### config.mk
export PLATFORM = ihp-sg13g2
export DESIGN_NAME = display_arbiter
export DESIGN_NICKNAME = d
export VERILOG_FILES = /design/src/rtl/display_pkg.sv /design/src/rtl/display_blink_timer.sv /design/src/rtl/display_arbiter.sv
export SDC_FILE = /design/constraint.sdc
export NUM_CORES = 1
export LEC_CHECK = 0
export ABC_AREA = 1
export BUFFER_PORTS_ARGS = -buffer_cell sg13g2_buf_2
export CAP_MARGIN = 20
export CORE_ASPECT_RATIO = 1.25
export CORE_MARGIN = 25
export CORE_UTILIZATION = 50
export CTS_CLUSTER_SIZE = 4
export DETAILED_ROUTE_END_ITERATION = 7
export PLACE_DENSITY_LB_ADDON = 0.15
export SLEW_MARGIN = 20
export SYNTH_ARGS = -nofsm -noshare
export SYNTH_HDL_FRONTEND = slang
export SYNTH_SLANG_ARGS = --single-unit
### constraint.sdc
create_clock -name i_clk -period 1.2 [get_ports i_clk]
set_input_delay 0.24 -clock i_clk [delete_from_list [all_inputs] [get_ports i_clk]]
set_output_delay 0.24 -clock i_clk [all_outputs]
set_load 0.02 [all_outputs]
### src/rtl/display_pkg.sv
// display_pkg: shared definitions for the display write arbiter.
//   state_e        - arbiter FSM states (IDLE, ACK)
//   NUM_REQ        - number of write requesters (0 = CPU MMIO, 1 = debug monitor)
//   NUM_DISP_REGS  - number of display byte registers
//   NUM_DIGITS     - number of 7-segment digits (two per display byte)
//   ADDR_MASK      - write address that targets the blink mask register
//   pick_winner()  - arbitration rule: single requester wins, round-robin on a tie
package display_pkg;

  typedef enum logic {
    IDLE,
    ACK
  } state_e;

  localparam int unsigned NUM_REQ       = 2;
  localparam int unsigned NUM_DISP_REGS = 3;
  localparam int unsigned NUM_DIGITS    = 2 * NUM_DISP_REGS;
  localparam logic [1:0]  ADDR_MASK     = 2'd3;

  // Index of the requester granted this cycle. Only meaningful when any valid bit is set.
  function automatic logic pick_winner(input logic [NUM_REQ-1:0] valid, input logic rr);
    if (valid == 2'b11) begin
      return rr;
    end
    return valid[1];
  endfunction

endpackage

### src/rtl/display_blink_timer.sv
// display_blink_timer: free-running blink phase generator.
//   BLINK_DIV  - phase half-period in clock cycles (>= 2)
//   clk        - clock, rising edge
//   rst_n      - asynchronous active-low reset (counter and phase cleared)
//   phase      - blink phase; toggles every BLINK_DIV cycles
module display_blink_timer #(
  parameter logic [23:0] BLINK_DIV = 24'd12_500_000
) (
  input  logic clk,
  input  logic rst_n,
  output logic phase
);

  logic [23:0] cnt_q;
  logic        phase_q;

  always_ff @(posedge clk or negedge rst_n) begin
    if (!rst_n) begin
      cnt_q   <= 24'd0;
      phase_q <= 1'b0;
    end else if (cnt_q == BLINK_DIV - 24'd1) begin
      cnt_q   <= 24'd0;
      phase_q <= ~phase_q;
    end else begin
      cnt_q <= cnt_q + 24'd1;
    end
  end

  assign phase = phase_q;

endmodule

### src/rtl/display_arbiter.sv
// display_arbiter: two-requester write arbiter for the display register file.
// Each accepted write takes one IDLE (grant) cycle and one ACK cycle, so at
// most one write completes every two cycles. Ties are broken by a round-robin
// pointer that always moves to the loser, so a waiting requester is served next.
//
// Optional feature: define DISPLAY_BLINK_EN to add the blink mask register and
// the blink timer. Without it, address-3 writes are acknowledged but dropped and
// o_blank is tied low.
//
// Ports:
//   i_clk    - clock, rising edge
//   i_rst_n  - asynchronous active-low reset
//   i_valid  - per-requester write request (0 = CPU MMIO, 1 = debug monitor)
//   i_addr   - per-requester target: 0..2 display byte, 3 blink mask
//   i_data   - per-requester write data
//   o_ready  - one-cycle write acknowledge (at most one bit set)
//   o_regs   - display byte registers for the 7-segment decoder bank
//   o_blank  - per-digit blank; bit 2k = low nibble of o_regs[k], 2k+1 = high nibble
//   o_busy   - high during the ACK cycle
module display_arbiter
  import display_pkg::*;
#(
  parameter logic [23:0] BLINK_DIV = 24'd12_500_000
) (
  input  logic                                i_clk,
  input  logic                                i_rst_n,
  input  logic [NUM_REQ-1:0]                  i_valid,
  input  logic [NUM_REQ-1:0][1:0]             i_addr,
  input  logic [NUM_REQ-1:0][7:0]             i_data,
  output logic [NUM_REQ-1:0]                  o_ready,
  output logic [NUM_DISP_REGS-1:0][7:0]       o_regs,
  output logic [NUM_DIGITS-1:0]               o_blank,
  output logic                                o_busy
);

  state_e                          state_q;
  logic                            rr_q;
  logic [NUM_DISP_REGS-1:0][7:0]   regs_q;
  logic [NUM_REQ-1:0]              ready_q;
  logic                            busy_q;

  logic                            winner;
  logic [1:0]                      win_addr;
  logic [7:0]                      win_data;

  // Winner and its payload are resolved combinationally from the held request
  // and captured on the grant edge; inputs seen during ACK are ignored.
  always_comb begin
    winner   = pick_winner(i_valid, rr_q);
    win_addr = i_addr[winner];
    win_data = i_data[winner];
  end

`ifdef DISPLAY_BLINK_EN
  logic [NUM_DIGITS-1:0] mask_q;
  logic                  phase;
`endif

  always_ff @(posedge i_clk or negedge i_rst_n) begin
    if (!i_rst_n) begin
      state_q <= IDLE;
      rr_q    <= 1'b0;
      regs_q  <= '0;
      ready_q <= '0;
      busy_q  <= 1'b0;
`ifdef DISPLAY_BLINK_EN
      mask_q  <= '0;
`endif
    end else begin
      unique case (state_q)
        IDLE: begin
          if (|i_valid) begin
            ready_q <= 2'b01 << winner;
            busy_q  <= 1'b1;
            rr_q    <= ~winner;
            state_q <= ACK;
            if (win_addr == ADDR_MASK) begin
`ifdef DISPLAY_BLINK_EN
              mask_q <= win_data[NUM_DIGITS-1:0];
`endif
            end else begin
              regs_q[win_addr] <= win_data;
            end
          end
        end
        ACK: begin
          ready_q <= '0;
          busy_q  <= 1'b0;
          state_q <= IDLE;
        end
        default: begin
          ready_q <= '0;
          busy_q  <= 1'b0;
          state_q <= IDLE;
        end
      endcase
    end
  end

`ifdef DISPLAY_BLINK_EN
  display_blink_timer #(
    .BLINK_DIV (BLINK_DIV)
  ) u_blink_timer (
    .clk   (i_clk),
    .rst_n (i_rst_n),
    .phase (phase)
  );

  assign o_blank = mask_q & {NUM_DIGITS{phase}};
`else
  // Blink period only matters when the timer is built in.
  logic unused_blink_div;
  assign unused_blink_div = ^BLINK_DIV;

  assign o_blank = '0;
`endif

  assign o_ready = ready_q;
  assign o_regs  = regs_q;
  assign o_busy  = busy_q;

endmodule

==> impl_metrics.py, run 1 <==
metrics = {
    "cts": {
        "cts_tree": "built",
        "clock_latency_ns": 0.21,
        "post_cts_resized": 0,
        "clockBufferDepth": 2,
        "root_buffer": "buf_4",
        "clock_sinks": 29,
        "cts_buffers": 9,
        "clk_pin_slew_ns": 0.04,
        "cts-htree-levels": 3,
    },
    "yosys": {
        "synth_area_leader_cell": "dfrbpq_1",
        "yosys_warnings": 1,
        "synth_area_um2": 2580,
        "synth_area_per_cell_um2": 15.1,
        "ys_seq_elements": 29,
        "synth.area.top_cells": "dfrbpq_1 (55%), nand2_1 (17%), nand3_1 (11%), o21ai_1 (3.2%), inv_1 (2.5%)",
        "synthCells": 171,
        "ys_seq_area_share_pct": 55.1,
        "ys_types": 17,
        "yosysTopAreaCellShare_pct": 55.1,
    },
    "drt": {
        "vias": 1276,
        "drtIter0Drc": 114,
        "drt-total-wl_um": 5800,
        "dr.pass1.iters": 4,
        "ant_nets": 0,
        "wl_metal2_um": 3280,
        "detail_route.wl_per_cell_um": 24.2,
        "drc": 0,
        "vias_per_cell": 5.32,
        "wl_metal3_um": 2380,
        "route.metal4.wl_um": 140,
    },
    "timing": {
        "max_freq_mhz": 938,
        "slew_viol_final": 0,
        "fin_worst_skew_ns": 0.00280,
        "drv_fanout": 0,
        "worst_pin_slew_ns": 0.301,
        "rsz0062_at_grt": "false",
        "timing.hold.ws_ns": 0.253,
        "finalCriticalPeriod_ns": 1.07,
        "finalSetupTns_ns": 0,
        "finalSetupViolations": 0,
        "relSlewSlack_pct": 88.0,
        "hold_violations": 0,
        "fin_crit_sh_pct": 88.8,
    },
    "worst_setup_path": {
        "cp.required_ns": 1.29,
        "worstPathArrival_ns": 1.16,
        "crit_path_top_delay_cell": "o21ai_1",
        "cp-end-kind": "register",
        "r2r_cells": 7,
        "cp_cell_sequence": "inv_2 -> nand2_2 -> nand2_2 -> buf_2 -> o21ai_1 -> nand3_1 -> nand2_1",
        "crit_top_cell": "nand2_2",
        "reg2reg_to": "o_regs[10]$_DFFE_PN0P_",
        "reg2reg_from": "rr_q$_DFFE_PN0P_",
        "r2r_slack_ns": 0.13,
        "path_class": "reg -> reg",
        "startpoint_type": "register",
        "max_stage_delay_ns": 0.21,
        "critPathMaxFanout": 8,
    },
    "grt": {
        "grt_pass1_wl_um": 9130,
        "overflow": 0,
        "antenna_found_initial": 0,
        "grt_start_max_net_pins": 9,
        "grt_pass1_vias": 1345,
        "grt.total_usage_pct": 5.73,
    },
    "status": {
        "status": "finished clean",
    },
    "power": {
        "intPower_mw": 2.35,
        "p_clk_share_pct": 16.0,
        "peakVddDrop_uv": 9940,
        "power_frac_comb_pct": 25.1,
        "netSwitchingFraction_pct": 26.1,
        "p_seq_share_pct": 58.9,
        "power_density_nw_per_um2": 988,
        "p_sw_mw": 0.827,
        "p_leak_nw": 112,
    },
    "floorplanning": {
        "fp.dieArea_um2": 14900,
        "top_level_ports": 57,
        "chipHeight_um": 130,
        "die_w_um": 114,
        "n_tap_cell": 0,
        "initial_utilization_pct": 53.8,
        "coreArea_um2": 4790,
        "rows": 20,
    },
    "placement": {
        "gp_congestion": 0.516,
        "placed_cell_area_um2": 3050,
        "place_hpwl_um": 4820,
        "io_buffer_count": 50,
    },
    "min_path": {
        "worstHoldPathType": "in -> async",
    },
    "run": {
        "drv_cap": 0,
    },
    "cells_and_area": {
        "layout.nets": 263,
        "antenna_cells": 0,
        "design_area_um2": 3210,
        "drive_above_1_share_pct": 30.4,
        "area_growth_pct": 24.6,
    },
}
==> timing repair <==
item                       CTS  global route
setup buffers                0             1
hold buffers                 0             0
setup endpoints to repair    0             5
==> cell families (layout without fill, tap and decap cells) <==
group	after synthesis	count (layout)	share of synthesized area, %
AOI/OAI and AO/OA	11	11	3.87
buffers and inverters	25	89	7.32
DFF	29	29	55.1
other	1	6	0.281
and+or+nand+nor	105	105	33.4
==> sequential cells by signal, summed over array words and instances, names as in the netlist <==
register  cells
state_q       1
o_busy        1
rr_q          1
o_regs       24
o_ready       2
==> critical path: cells and delay by family, from the launching register on <==
family	cells	cell delay, ns
AO/OA/AOI/OAI	1	0.21
buffers and inverters	2	0.19
AND/OR/NAND/NOR	4	0.35
flip-flops	1	0.18
==> how the worst max path moves through the flow <==
stage | start | end | slack (ns) | depth (start not counted)
6_report | rr_q$_DFFE_PN0P_ | o_regs[10]$_DFFE_PN0P_ | 0.13 | 7
5_1_grt | rr_q$_DFFE_PN0P_ | o_regs[1]$_DFFE_PN0P_ | 0.02 | 7
4_1_cts | rr_q$_DFFE_PN0P_ | o_regs[11]$_DFFE_PN0P_ | 0.13 | 8
3_5_place_dp | i_valid[0] | o_regs[11]$_DFFE_PN0P_ | 0.03 | 8
3_3_place_gp | i_valid[0] | o_regs[2]$_DFFE_PN0P_ | 0.07 | 8
2_1_floorplan | i_valid[0] | o_regs[0]$_DFFE_PN0P_ | 0.24 | 8
==> through the flow <==
| step | utilization (%) | total power [mW] | instances | setup WS, ns |
|---|---|---|---|---|
| final | 67.1 | 3.17 | 240 | 0.134 |
| after global routing | 67.1 | 3.37 | 240 | 0.0227 |
| after CTS | 66.8 | 3.21 | 239 | 0.126 |
| after detailed placement | 63.7 | 2.69 | 227 | 0.0259 |
| after global placement | 63.7 | 2.68 | 227 | 0.0675 |
| after floorplan | - | 2.31 | 176 | 0.237 |
==> routing by layer <==
| layer | up-vias | global-route usage, % | share of wire (%) |
|---|---|---|---|
| Metal2 | 553 | 14.7 | 57 |
| Metal1 | 694 | - | - |
| Metal4 | 0 | 0 | 2.4 |
| Metal3 | 29 | 8.73 | 41 |
| Metal5 | - | 0 | 0 |
==> cells in the final DEF (no fill, tap or decap) <==
| cell type | netlist | layout |
|---|---|---|
| a21oi_1 | 2 | 2 |
| buf_1 | 7 | 10 |
| buf_2 | 3 | 53 |
| buf_4 | 1 | 10 |
| dfrbpq_1 | 29 | 29 |
| inv_1 | 12 | 15 |
| inv_2 | 1 | 1 |
| nand2_1 | 62 | 62 |
| nand2_2 | 6 | 6 |
| nand2b_1 | 1 | 1 |
| nand3_1 | 30 | 30 |
| nand3b_1 | 2 | 2 |
| nor2_1 | 1 | 1 |
| nor2_2 | 3 | 3 |
| o21ai_1 | 9 | 9 |
| tielo | 1 | 6 |
==> power groups by stage <==
| stage | clock (mW) | combinational (mW) | sequential [mW] |
|---|---|---|---|
| global placement | 0 | 0.805 | 1.87 |
| detailed placement | 0 | 0.813 | 1.88 |
| global route | 0.575 | 0.894 | 1.90 |
| finish | 0.509 | 0.796 | 1.87 |
| CTS | 0.525 | 0.816 | 1.87 |
| floorplan | 0 | 0.259 | 2.05 |
==> cell type report <==
cell class	instances	area [µm²]
multi-input cells	116	962
flip-flops and latches	29	1420
clock buffers	9	131
inverters	13	72.6
repair buffers	64	568
tie cells	6	43.5
clock inverters	3	16.3
fillers	262	1580
==> synthesized netlist by cell type, drive strengths merged <==
library cell,number
nand3,30
nand2b,1
nor2,4
buf,12
inv,13
dfrbpq,29
o21ai,9
nand3b,2
nand2,68
tielo,1
a21oi,2
Note: power is estimated with default switching activity, not from simulation.
==> run 2, diff against run 1 <==
- ABC_AREA: 1 -> not set
- CORE_UTILIZATION: 50 -> 49
- RECOVER_POWER: not set -> 25
- SLEW_MARGIN: 20 -> 40
==> impl_metrics.py, run 2 <==
metrics = {
    "power": {
        "peakVddDrop_uv": 5390,
        "power_density_nw_per_um2": 1130,
        "total_power_mw": 3.52,
        "p_leak_nw": 116,
    },
    "yosys": {
        "synth.area.top_cells": "dfrbpq_1 (59%), mux2_1 (24%), o21ai_1 (1.9%), buf_1 (1.8%), nand3_1 (1.5%)",
        "synthFlopType": "dfrbpq_1",
        "ys_seq_area_share_pct": 58.9,
        "ys_types": 22,
        "synth_area_leader_cell": "dfrbpq_1",
        "synth_area_um2": 2410,
        "ys_seq_elements": 29,
        "yosysTopAreaCellShare_pct": 58.9,
        "yosysMostFrequentCell": "mux2_1",
        "synth_area_per_cell_um2": 23.4,
        "synthCells": 103,
        "yosys_warnings": 1,
        "yosys-top-cells-count": "mux2_1 (32), dfrbpq_1 (29), buf_1 (6)",
    },
    "cells_and_area": {
        "area_growth_pct": 28.7,
        "layout_common_cells": "buf_2 (51), mux2_1 (32), dfrbpq_1 (28)",
        "layout.nets": 198,
        "largest_reg_flops": 24,
        "layout_commonest_cell": "buf_2",
        "antenna_cells": 0,
        "drive_above_1_share_pct": 38.9,
        "instances_no_fill": 175,
        "design_area_um2": 3100,
        "final_util_pct": 66.3,
    },
    "cts": {
        "clk_pin_slew_ns": 0.04,
        "clock_latency_ns": 0.21,
        "root_buffer": "buf_4",
        "cts_tree": "built",
        "cts-htree-levels": 3,
        "clockBufferDepth": 2,
        "clock_sinks": 29,
        "cts_buffers": 9,
    },
    "drt": {
        "detail_route.wl_per_cell_um": 31.1,
        "dr.pass1.iters": 4,
        "drt-total-wl_um": 5440,
        "drc": 0,
        "vias_per_cell": 5.72,
        "ant_nets": 0,
        "drtIter0Drc": 64,
        "vias": 1001,
    },
    "placement": {
        "io_buffer_count": 50,
        "dp_slack_ns": -0.0511,
        "gp_congestion": 0.519,
        "dp_cells": 162,
        "placed_cell_area_um2": 2950,
        "place_hpwl_um": 4460,
    },
    "worst_setup_path": {
        "cp-end-kind": "register",
        "path_class": "reg -> reg",
        "startpoint_type": "register",
        "cp.required_ns": 1.29,
        "critPathMaxFanout": 8,
        "worstPathArrival_ns": 1.20,
    },
    "timing": {
        "finalSetupTns_ns": 0,
        "fin_worst_skew_ns": 0.00240,
        "max_freq_mhz": 904,
        "slew_viol_final": 0,
        "fin_crit_sh_pct": 92.2,
        "finalSetupViolations": 0,
        "timing.hold.ws_ns": 0.260,
        "relSlewSlack_pct": 90.7,
        "setup_slack_ns": 0.0932,
        "worst_pin_slew_ns": 0.234,
        "finalCriticalPeriod_ns": 1.11,
        "drv_fanout": 0,
        "hold_violations": 0,
        "rsz0062_at_grt": "false",
    },
    "floorplanning": {
        "die_w_um": 113,
        "coreArea_um2": 4680,
        "fp.dieArea_um2": 14500,
        "initial_utilization_pct": 51.5,
        "n_tap_cell": 0,
        "chipHeight_um": 128,
        "rows": 20,
        "top_level_ports": 57,
    },
    "min_path": {
        "worstHoldPathType": "in -> async",
    },
    "grt": {
        "grt_pass1_vias": 1088,
        "grt_pass1_wl_um": 7980,
        "grt_start_max_net_pins": 9,
        "antenna_found_initial": 0,
        "overflow": 0,
        "grt.total_usage_pct": 5.49,
    },
    "run": {
        "drv_cap": 0,
    },
    "status": {
        "status": "finished clean",
    },
}
[run 2: changes by cell type after synthesis, moves of 4 or more]
cell and delta:
nand2_1 -61, mux2_1 +32, nand3_1 -26, inv_1 -9, nand2_2 -5, o21ai_1 -4
[run 2: kinds of logic (layout without fill, tap and decap cells)]
family	count (synthesis)	in the layout	share of synthesized area, %
other	1	6	0.301
flip-flops	29	29	58.9
multiplexers	32	32	24.1
buffers and inverters	15	82	5.87
AND/OR/NAND/NOR	15	15	6.09
AO/OA/AOI/OAI	11	11	4.74
[run 2: routing by layer]
| layer | wire length, µm | vias to the layer above | GRT usage (%) | share of wire (%) |
|---|---|---|---|---|
| Metal1 | - | 516 | - | - |
| Metal2 | 3040 | 450 | 14.7 | 56 |
| Metal3 | 2290 | 33 | 8.09 | 42 |
| Metal4 | 110 | 2 | 0 | 2.0 |
| Metal5 | 5 | - | 0 | 0.092 |
[run 2: worst paths after layout]
path	startpoint	to	slack, ns	depth (start not counted)
setup / recovery	rr_q$_DFFE_PN0P_	o_regs[17]$_DFFE_PN0P_	0.09	5
hold reg to reg	o_busy$_DFFE_PN0P_	o_busy$_DFFE_PN0P_	0.32	2
min in group i_clk	o_busy$_DFFE_PN0P_	o_busy$_DFFE_PN0P_	0.32	2
hold / removal	i_rst_n	o_regs[3]$_DFFE_PN0P_	0.26	1
setup reg to reg	rr_q$_DFFE_PN0P_	o_regs[17]$_DFFE_PN0P_	0.09	5
max in group asynchronous	i_rst_n	o_ready[1]$_DFFE_PN0P_	0.64	2
[run 2: timing repair]
item	4_1_cts	5_1_grt
resized for setup	0	1
hold buffers	0	0
setup buffers	0	1
setup endpoints to repair	0	8
[run 2: area by class of cell]
type,instances,area [µm²]
Fill cell,251,1580
Sequential cell,29,1420
Timing Repair Buffer,66,621
Clock inverter,3,16.3
Multi-Input combinational cell,58,842
Clock buffer,9,131
Tie cell,6,43.5
Inverter,4,27.2
[run 2: power breakdown]
group          internal, mW  switching [mW]
clock network         0.281           0.228
registers              1.87           0.142
logic                 0.490           0.502
total                  2.64           0.872
[run 2: critical path: stages (launching register included)]
cell	delay, ns
dfrbpq_2	0.21
nand2b_2	0.12
nand3_1	0.12
a221oi_1	0.24
buf_8	0.15
mux2_1	0.16
